**src/rtl/video_pkg.sv**
```systemverilog
// Shared types and default NTSC timing constants (4 MHz sample clock) for the sync path.
package video_pkg;

  typedef enum logic [1:0] {
    SEARCH = 2'd0,
    LINE   = 2'd1,
    VSYNC  = 2'd2
  } sync_state_e;

  typedef enum logic [1:0] {
    RUNT   = 2'd0,
    NORMAL = 2'd1,
    BROAD  = 2'd2
  } pulse_class_e;

  localparam int unsigned GLITCH_CYCLES_DEF = 3;
  localparam int unsigned MIN_PULSE_DEF     = 6;
  localparam int unsigned BROAD_MIN_DEF     = 64;
  localparam int unsigned BROAD_COUNT_DEF   = 2;
  localparam int unsigned VSYNC_MAX_DEF     = 12;
  localparam int unsigned LOCK_PULSES_DEF   = 4;
  localparam int unsigned TIMEOUT_DEF       = 512;

  localparam int unsigned WIDTH_W   = 8;
  localparam int unsigned TIMEOUT_W = 10;
  localparam int unsigned CNT_W     = 8;

  // Saturated widths land in BROAD because 255 is above any sane BROAD_MIN.
  function automatic pulse_class_e classify(input logic [WIDTH_W-1:0] w,
                                            input int unsigned min_pulse,
                                            input int unsigned broad_min);
    if (32'(w) < min_pulse)      return RUNT;
    else if (32'(w) < broad_min) return NORMAL;
    else                         return BROAD;
  endfunction

endpackage

```
**src/rtl/sync_filter.sv**
```systemverilog
// Two-flop synchronizer followed by a stability filter: the output only takes a new
// value after GLITCH_CYCLES consecutive identical synchronized samples.
module sync_filter #(
  parameter int unsigned GLITCH_CYCLES = 3
) (
  input  logic clk_i,
  input  logic rst_ni,
  input  logic d_i,
  output logic q_o
);

  localparam int unsigned CNT_W = (GLITCH_CYCLES > 1) ? $clog2(GLITCH_CYCLES) : 1;

  logic             sync1_q, sync2_q;
  logic             out_q, out_d;
  logic [CNT_W-1:0] cnt_q, cnt_d;

  always_comb begin
    out_d = out_q;
    cnt_d = '0;
    if (sync2_q != out_q) begin
      if (cnt_q == CNT_W'(GLITCH_CYCLES - 1)) begin
        out_d = sync2_q;
      end else begin
        cnt_d = cnt_q + CNT_W'(1);
      end
    end
  end

  // Idle level of composite sync is high, so everything resets to 1.
  always_ff @(posedge clk_i or negedge rst_ni) begin
    if (!rst_ni) begin
      sync1_q <= 1'b1;
      sync2_q <= 1'b1;
      out_q   <= 1'b1;
      cnt_q   <= '0;
    end else begin
      sync1_q <= d_i;
      sync2_q <= sync1_q;
      out_q   <= out_d;
      cnt_q   <= cnt_d;
    end
  end

  assign q_o = out_q;

endmodule

```
**src/rtl/csync_separator.sv**
```systemverilog
// Composite sync cleaner and pulse-width classifier producing csync, vsync and a lock flag
// for the crosshair overlay.
module csync_separator
  import video_pkg::*;
#(
  parameter int unsigned GLITCH_CYCLES = GLITCH_CYCLES_DEF,
  parameter int unsigned MIN_PULSE     = MIN_PULSE_DEF,
  parameter int unsigned BROAD_MIN     = BROAD_MIN_DEF,
  parameter int unsigned BROAD_COUNT   = BROAD_COUNT_DEF,
  parameter int unsigned VSYNC_MAX     = VSYNC_MAX_DEF,
  parameter int unsigned LOCK_PULSES   = LOCK_PULSES_DEF,
  parameter int unsigned TIMEOUT       = TIMEOUT_DEF
) (
  input  logic clk4mhz,
  input  logic reset_n,
  input  logic csync_in,
  output logic csync,
  output logic vsync,
  output logic sync_lock
);

  logic                 csync_f;
  logic                 prev_q;
  logic [WIDTH_W-1:0]   width_q, width_d;
  logic [TIMEOUT_W-1:0] to_q, to_d;
  logic [CNT_W-1:0]     pulse_cnt_q, pulse_cnt_d;
  logic [CNT_W-1:0]     broad_cnt_q, broad_cnt_d;
  logic [CNT_W-1:0]     vlen_q, vlen_d;
  sync_state_e          state_q, state_d;
  logic                 vsync_q, lock_q;
  logic                 fall_c, rise_c, valid_c, timeout_hit_c;
  pulse_class_e         cls_c;

  sync_filter #(
    .GLITCH_CYCLES(GLITCH_CYCLES)
  ) u_filter (
    .clk_i (clk4mhz),
    .rst_ni(reset_n),
    .d_i   (csync_in),
    .q_o   (csync_f)
  );

  assign fall_c = prev_q & ~csync_f;
  assign rise_c = ~prev_q & csync_f;

  // The falling-edge cycle is already a low cycle, so the count restarts at 1 and
  // equals the low width when the rising edge is seen.
  always_comb begin
    width_d = width_q;
    if (fall_c) begin
      width_d = WIDTH_W'(1);
    end else if (!csync_f && (width_q != '1)) begin
      width_d = width_q + WIDTH_W'(1);
    end
  end

  always_comb begin
    cls_c = RUNT;
    if (rise_c) cls_c = classify(width_q, MIN_PULSE, BROAD_MIN);
  end

  assign valid_c       = (cls_c != RUNT);
  assign timeout_hit_c = !valid_c && (32'(to_q) >= TIMEOUT);

  always_comb begin
    to_d = to_q;
    if (valid_c)         to_d = '0;
    else if (to_q != '1) to_d = to_q + TIMEOUT_W'(1);
  end

  always_comb begin
    state_d     = state_q;
    pulse_cnt_d = pulse_cnt_q;
    broad_cnt_d = broad_cnt_q;
    vlen_d      = vlen_q;
    if (timeout_hit_c) begin
      state_d     = SEARCH;
      pulse_cnt_d = '0;
      broad_cnt_d = '0;
      vlen_d      = '0;
    end else if (valid_c) begin
      case (state_q)
        SEARCH: begin
          pulse_cnt_d = pulse_cnt_q + CNT_W'(1);
          if (32'(pulse_cnt_d) >= LOCK_PULSES) begin
            state_d     = LINE;
            pulse_cnt_d = '0;
          end
        end
        LINE: begin
          if (cls_c == BROAD) begin
            broad_cnt_d = broad_cnt_q + CNT_W'(1);
            if (32'(broad_cnt_d) >= BROAD_COUNT) begin
              state_d     = VSYNC;
              vlen_d      = CNT_W'(BROAD_COUNT);
              broad_cnt_d = '0;
            end
          end else begin
            broad_cnt_d = '0;
          end
        end
        VSYNC: begin
          if (cls_c == NORMAL) begin
            state_d     = LINE;
            broad_cnt_d = '0;
          end else begin
            vlen_d = vlen_q + CNT_W'(1);
            if (32'(vlen_d) > VSYNC_MAX) begin
              state_d     = SEARCH;
              pulse_cnt_d = '0;
              broad_cnt_d = '0;
              vlen_d      = '0;
            end
          end
        end
        default: state_d = SEARCH;
      endcase
    end
  end

  always_ff @(posedge clk4mhz or negedge reset_n) begin
    if (!reset_n) begin
      prev_q      <= 1'b1;
      width_q     <= '0;
      to_q        <= '0;
      pulse_cnt_q <= '0;
      broad_cnt_q <= '0;
      vlen_q      <= '0;
      state_q     <= SEARCH;
      vsync_q     <= 1'b0;
      lock_q      <= 1'b0;
    end else begin
      prev_q      <= csync_f;
      width_q     <= width_d;
      to_q        <= to_d;
      pulse_cnt_q <= pulse_cnt_d;
      broad_cnt_q <= broad_cnt_d;
      vlen_q      <= vlen_d;
      state_q     <= state_d;
      vsync_q     <= (state_d == VSYNC);
      lock_q      <= (state_d != SEARCH);
    end
  end

  assign csync     = csync_f;
  assign vsync     = vsync_q;
  assign sync_lock = lock_q;

endmodule
```
**config.mk**
```make
export PLATFORM = ihp-sg13g2
export DESIGN_NAME = csync_separator
export DESIGN_NICKNAME = d
export VERILOG_FILES = /design/src/rtl/video_pkg.sv /design/src/rtl/sync_filter.sv /design/src/rtl/csync_separator.sv
export SDC_FILE = /design/constraint.sdc
export NUM_CORES = 1
export LEC_CHECK = 0
export CORE_MARGIN = 20
export CORE_UTILIZATION = 55
export CTS_CLUSTER_SIZE = 6
export DETAILED_ROUTE_END_ITERATION = 7
export DONT_BUFFER_PORTS = 1
export GPL_ROUTABILITY_DRIVEN = 0
export PLACE_DENSITY = 0.76
export SETUP_SLACK_MARGIN = 0.2
export SLEW_MARGIN = 20
export SYNTH_ARGS = -nofsm -noshare
export SYNTH_HDL_FRONTEND = slang
export SYNTH_HIERARCHICAL = 1
export SYNTH_SLANG_ARGS = --single-unit
```
**constraint.sdc**
```tcl
create_clock -name clk4mhz -period 2.4 [get_ports clk4mhz]
set_input_delay 0.12 -clock clk4mhz [delete_from_list [all_inputs] [get_ports clk4mhz]]
set_output_delay 0.12 -clock clk4mhz [all_outputs]
set_load 0.01 [all_outputs]
```
## Yosys cells after proc, flatten, opt, wreduce, memory -nomap -nowiden

Index checks and enable logic that the tools add are counted.
Widths: inputs -> output; s select.

- Add/subtract/negate cells: 6
- Bitwise logic cells: 4
- Mux-type cells: 36
- Magnitude comparators: 6
- Equality and inequality tests: 14
- Reductions and logical operators: 16

Operator list:

| cell | number |
|---|---|
| $mux 8 | 18 |
| $pmux 8 s2 | 3 |
| $add 8x1->8 const B | 4 |
| $mux 2 | 12 |
| $mux 10 | 2 |
| $ne 3x3->1 const B | 4 |
| $add 10x1->10 const B | 1 |
| $ge 10x10->1 const B | 1 |
| $ne 10x10->1 const B | 1 |
| $reduce_bool 2->1 | 5 |
| $eq 2x2->1 const B | 4 |
| $ge 8x2->1 const B | 1 |
| $ge 8x3->1 const B | 1 |
| $gt 8x4->1 const B | 1 |
| $lt 8x3->1 const B | 1 |
| $lt 8x7->1 const B | 1 |
| $ne 8x8->1 const B | 1 |
| $pmux 2 s3 | 1 |
| $reduce_bool 3->1 | 2 |
| $reduce_and 5->1 | 1 |
| $eq 2x1->1 const B | 2 |
| $ne 4x4->1 const B | 1 |
| $reduce_and 4->1 | 1 |
| $reduce_and 3->1 | 1 |
| 8 further kinds | 12 |

- Bits in registers: 52
- Input bits: 3
- Output and inout port bits: 3
- Logic and storage cells: 95

## Depth between registers and ports, before layout

- Word-level depth: 10
- Mapped depth: 7

## Modules after synthesis

Netlist, hierarchy kept.

By module, submodules not included:

| module | area each (sq um) | times used | cells an instance | sequential area each (sq um) |
|---|---|---|---|---|
| csync_separator | 2,841.2 | 1 | 175 | 1,469.7 |
| sync_filter | 324.8 | 1 | 13 | 244.9 |

## Least setup slack after synthesis

Ideal clock, no wire load.

- Path type: register to register
- Start: register to_q[0]
- End: register to_q[0]
- Path buffers: 1
- Stages on the path, launching flop included: 7
- Clock period less this slack: 1.097 ns
- Library setup time: 0.124 ns
- Slack: 1.303 ns
- Data arrival time: 0.973 ns
- Cells stage by stage: dfrbpq_1 and4_2 and4_2 nand3_1 or2_1 buf_4 a21oi_1

- Cells in the longest elaborated chain, start to end: 3
- Elaborated cells between the ends (all ways): 5
- Those cells by class: add/sub: 1; eq/ne: 1; mux: 2; reduce/logical: 1

Ends and longest elaborated chain:

| element | line | source |
|---|---|---|
| start, declared | csync_separator.sv:25 | `logic [TIMEOUT_W-1:0] to_q, to_d;` |
| start signal, assigned | csync_separator.sv:135 | `to_q <= to_d;` |
| $add 10x1->10 | csync_separator.sv:68 | `else if (to_q != '1) to_d = to_q + TIMEOUT_W'(1);` |
| $mux 10 | csync_separator.sv:68 |  |
| $mux 10 | csync_separator.sv:67 | `if (valid_c) to_d = '0;` |

Several ways; a longest one is shown, not always the timed one. The select of a mux whose other input is x is not followed.
A chain may end at the register's enable or synchronous reset.

## Worst setup path in the final report

- Start: register u_filter.out_q, in the netlist u_filter/q_o
- End: register vlen_q[1]

- Cells in the longest elaborated chain, start to end: 7
- Elaborated cells between the ends (all ways): 14
- Those cells by class: eq/ne: 5; mux: 2; bitwise: 1; reduce/logical: 6

Ends and longest elaborated chain:

| element | line | source |
|---|---|---|
| start, declared | sync_filter.sv:15 | `logic out_q, out_d;` |
| start signal, assigned | sync_filter.sv:40 | `out_q <= out_d;` |
| $and 1x1->1 * | csync_separator.sv:44 | `assign rise_c = ~prev_q & csync_f;` |
| $mux 2 * | csync_separator.sv:59 | `if (rise_c) cls_c = classify(width_q, MIN_PULSE, BROAD_MIN);` |
| $reduce_bool 2->1 | csync_separator.sv:62 | `assign valid_c = (cls_c != RUNT);` |
| $logic_not 1->1 | csync_separator.sv:63 | `assign timeout_hit_c = !valid_c && (32'(to_q) >= TIMEOUT);` |
| $logic_and 1x1->1 | csync_separator.sv:63 |  |
| $ne 3x3->1 (no source line), or another cell as far along | - |  |
| $reduce_and 5->1 (no source line) | - |  |
| end signal, assigned | csync_separator.sv:138 | `vlen_q <= vlen_d;` |
| end, declared | csync_separator.sv:28 | `logic [CNT_W-1:0] vlen_q, vlen_d;` |

Mark *: on every way between the ends. The rest lies on a longest branch, timed or not.

==> impl_metrics.csv <==
group,metric,value,unit
die,die_y,116,um
power,p_clk_frac,0.161,
die,coreArea,5410,sq um
power,peakVddDrop,4570,uV
drt,drt_iter0_markers,78,
global_routing,grt_pass1_wl,7940,um
sta,finalClockSkew,3.68,ps
die,row_count,19,
placement,dp_hpwl,3240,um
die,die_w,116,um
die,taps,0,
sta,period_needed,1290,ps
clocking,cts_resized,0,
sta,tightest_slew,250,ps
placement,portBuffers,0,
drt,antenna_left,0,
synthesis,synth.avg_cell_area,16.8,sq um
synthesis,netlist_instances,188,
setup_path,cp_slowest_cell,"dfrbpq_1",
clocking,clock-sinks,35,
synthesis,synth_nets,191,
die,start_util,0.585,
sta,setup_violations,0,
drt,dr.pass1.iters,4,
outcome,status,"completed",
clocking,cts-root-buf,"buf_4",
clocking,htreeDepth,3,
setup_path,required,2500,ps
global_routing,antenna_found_initial,0,
sta,slew_viol_final,0,
global_routing,grt-ovfl-total,0,
worst_hold_path,holdCritPathClass,"reg -> reg",
setup_path,cp_top_family,"compound AO/OA/AOI/OAI gates",
sta,hold_viol_final,0,
setup_path,path_cells,"inv_1 > buf_1 > nand2_1 > nor2_1 > o21ai_1 > a21o_1 > a21oi_1",
layout,layout-drive-gt1-share,0.0571,
drt,num_vias,1382,
sta,timing.fmax,773,MHz
clocking,clk_path_buf_depth,2,
sta,drv_fanout,0,
layout,antenna_cells,0,
setup_path,slowest_delay,200,ps
setup_path,crit_fanout,7,
setup_path,cp.buffers_inverters,2,
power,p_comb_frac,0.204,
clocking,cts_tree,"done",
die,ios,6,
setup_path,critPathArrivalTime,1400,ps
layout,area_growth,7.91,%
sta,fin_setup_tns,0,ps
sta,slew_headroom,0.900,
power,p_seq_frac,0.635,
synthesis,synth_cell_type_count,27,
sta,rsz0062_at_grt,"false",
power,p_int,1.32,mW
power,finalPower,1.75,mW
power,swShare,0.244,
drt,post-route-drc-count,0,
clocking,path_clk_slew,40,ps
synthesis,ys_ff_latch,35,
synthesis,yosysSeqAreaShare,0.542,
clocking,clock_latency,230,ps
synthesis,synthesis.area,3170,sq um
setup_path,path_class,"reg -> reg",
clocking,cts_setup_buffers,0,
setup_path,critPathLaunchType,"flip-flop",
drt,totalWireLength,4950,um
synthesis,yosysWarnings,4,
setup_path,cp-end-kind,"flip-flop",
power,power_switching,428,uW
global_routing,grtUsageTotal,0.0533,
die,dieArea,13400,sq um
power,power_leakage,140,nW
flow_run,cap_violations,0,
layout,nets,210,
drt,wire_per_inst,23.5,um
sta,period_share,0.539,
power,power_per_cell_area,513,nW/um^2
global_routing,grt_pass1_vias,1342,
clocking,cts_buffers,9,
layout,utilization,0.631,
drt,avgViaCountPerCell,6.58,
global_routing,grt_max_degree,14,
## per-layer routing
layer	vias to the layer above	routed length [um]	track usage
Metal2	625	2830	0.146
Metal5	-	0	0
Metal3	37	1990	0.0750
Metal1	720	-	-
Metal4	0	126	0.00210
## cells in the mapped netlist
| library cell | instances | area share |
|---|---|---|
| nand4_1 | 6 | 0.021 |
| o21ai_1 | 12 | 0.034 |
| a221oi_1 | 2 | 0.0092 |
| a22oi_1 | 3 | 0.010 |
| dfrbpq_1 | 35 | 0.54 |
| nand2b_1 | 5 | 0.014 |
| buf_2 | 2 | 0.0057 |
| a21oi_1 | 20 | 0.057 |
| and4_2 | 2 | 0.010 |
| nand3b_1 | 3 | 0.012 |
| nor2_1 | 17 | 0.039 |
| nor2b_2 | 1 | 0.0040 |
| or4_1 | 1 | 0.0046 |
| buf_4 | 1 | 0.0046 |
| xnor2_1 | 5 | 0.023 |
| a21o_1 | 7 | 0.028 |
| nand2_1 | 17 | 0.039 |
| inv_1 | 13 | 0.022 |
| nor3_1 | 6 | 0.017 |
| or2_1 | 5 | 0.014 |
| nand3_1 | 8 | 0.023 |
| nor2b_1 | 5 | 0.014 |
| mux2_1 | 3 | 0.017 |
| and2_1 | 4 | 0.011 |
| xor2_1 | 2 | 0.0092 |
| and3_1 | 1 | 0.0040 |
| and4_1 | 2 | 0.0092 |
## power groups by stage
stage	clock (mW)	combinational (mW)	sequential, mW
after detailed placement	0	0.341	1.12
after CTS	0.288	0.356	1.11
after floorplan	0	0.284	1.09
after global routing	0.312	0.399	1.13
final	0.282	0.357	1.11
after global placement	0	0.324	1.11
## placed cells by master (no fill, tap or decap), types with 5 or more instances in the layout
| cell | instances |
|---|---|
| nand3_1 | 8 |
| a21o_1 | 7 |
| nand2_1 | 17 |
| a21oi_1 | 20 |
| xnor2_1 | 5 |
| buf_1 | 6 |
| dfrbpq_1 | 35 |
| dlygate4sd3_1 | 5 |
| nor2b_1 | 5 |
| inv_1 | 18 |
| buf_4 | 9 |
| nand2b_1 | 5 |
| or2_1 | 5 |
| nand4_1 | 6 |
| nor2_1 | 17 |
| nor3_1 | 6 |
| o21ai_1 | 12 |
## worst paths after layout
| kind | slack, ps | to | from | cells after the start |
|---|---|---|---|---|
| max in group asynchronous | 1700 | state_q[0] | reset_n | 2 |
| min in group asynchronous | 390 | vsync | reset_n | 1 |
| setup / recovery | 1110 | vlen_q[1] | u_filter/q_o | 7 |
| hold / removal | 200 | u_filter/sync2_q | u_filter/sync1_q | 0 |
| hold reg to reg | 200 | u_filter/sync2_q | u_filter/sync1_q | 0 |
| setup reg to reg | 1110 | vlen_q[1] | u_filter/q_o | 7 |
## logic make-up (layout without fill, tap and decap cells)
logic type | count (synthesis) | in the layout | synth area share
AO/OA/AOI/OAI | 44 | 44 | 0.139
XOR/XNOR | 7 | 7 | 0.0321
buffers and inverters | 16 | 38 | 0.0327
flip-flops | 35 | 35 | 0.542
multiplexers | 3 | 3 | 0.0172
AND/OR/NAND/NOR | 83 | 83 | 0.237
## sequential cells by signal (all words and copies together), names as in the netlist
register / flops
to_q: 10
width_q: 8
vlen_q: 4
pulse_cnt_q: 2
state_q: 2
u_filter/cnt_q: 2
broad_cnt_q: 1
prev_q: 1
sync_lock: 1
u_filter/q_o: 1
u_filter/sync1_q: 1
u_filter/sync2_q: 1
vsync: 1
## layout make-up
class                      count  area [sq um]
fill                         274          2000
clock inverter                 5          27.2
clock buffer                   9           131
inverter                      13          70.8
sequential                    35          1710
timing repair buffer          11           125
multi-input combinational    137          1350
## stage by stage
step	worst slack, ps	instance area, sq um	std cells	hold slack [ps]
6_report	1110	3420	210	198
5_1_grt	971	3420	210	205
4_1_cts	1120	3390	206	200
3_5_place_dp	1140	3150	187	173
3_3_place_gp	1190	3150	187	175
2_1_floorplan	1300	3170	188	171
## repair_timing
action | in CTS | in global routing
hold endpoints to repair | 14 | 0
endpoints found under the setup margin | 0 | 0
hold buffers | 5 | 0
Note: power is estimated with default switching activity, not from simulation.
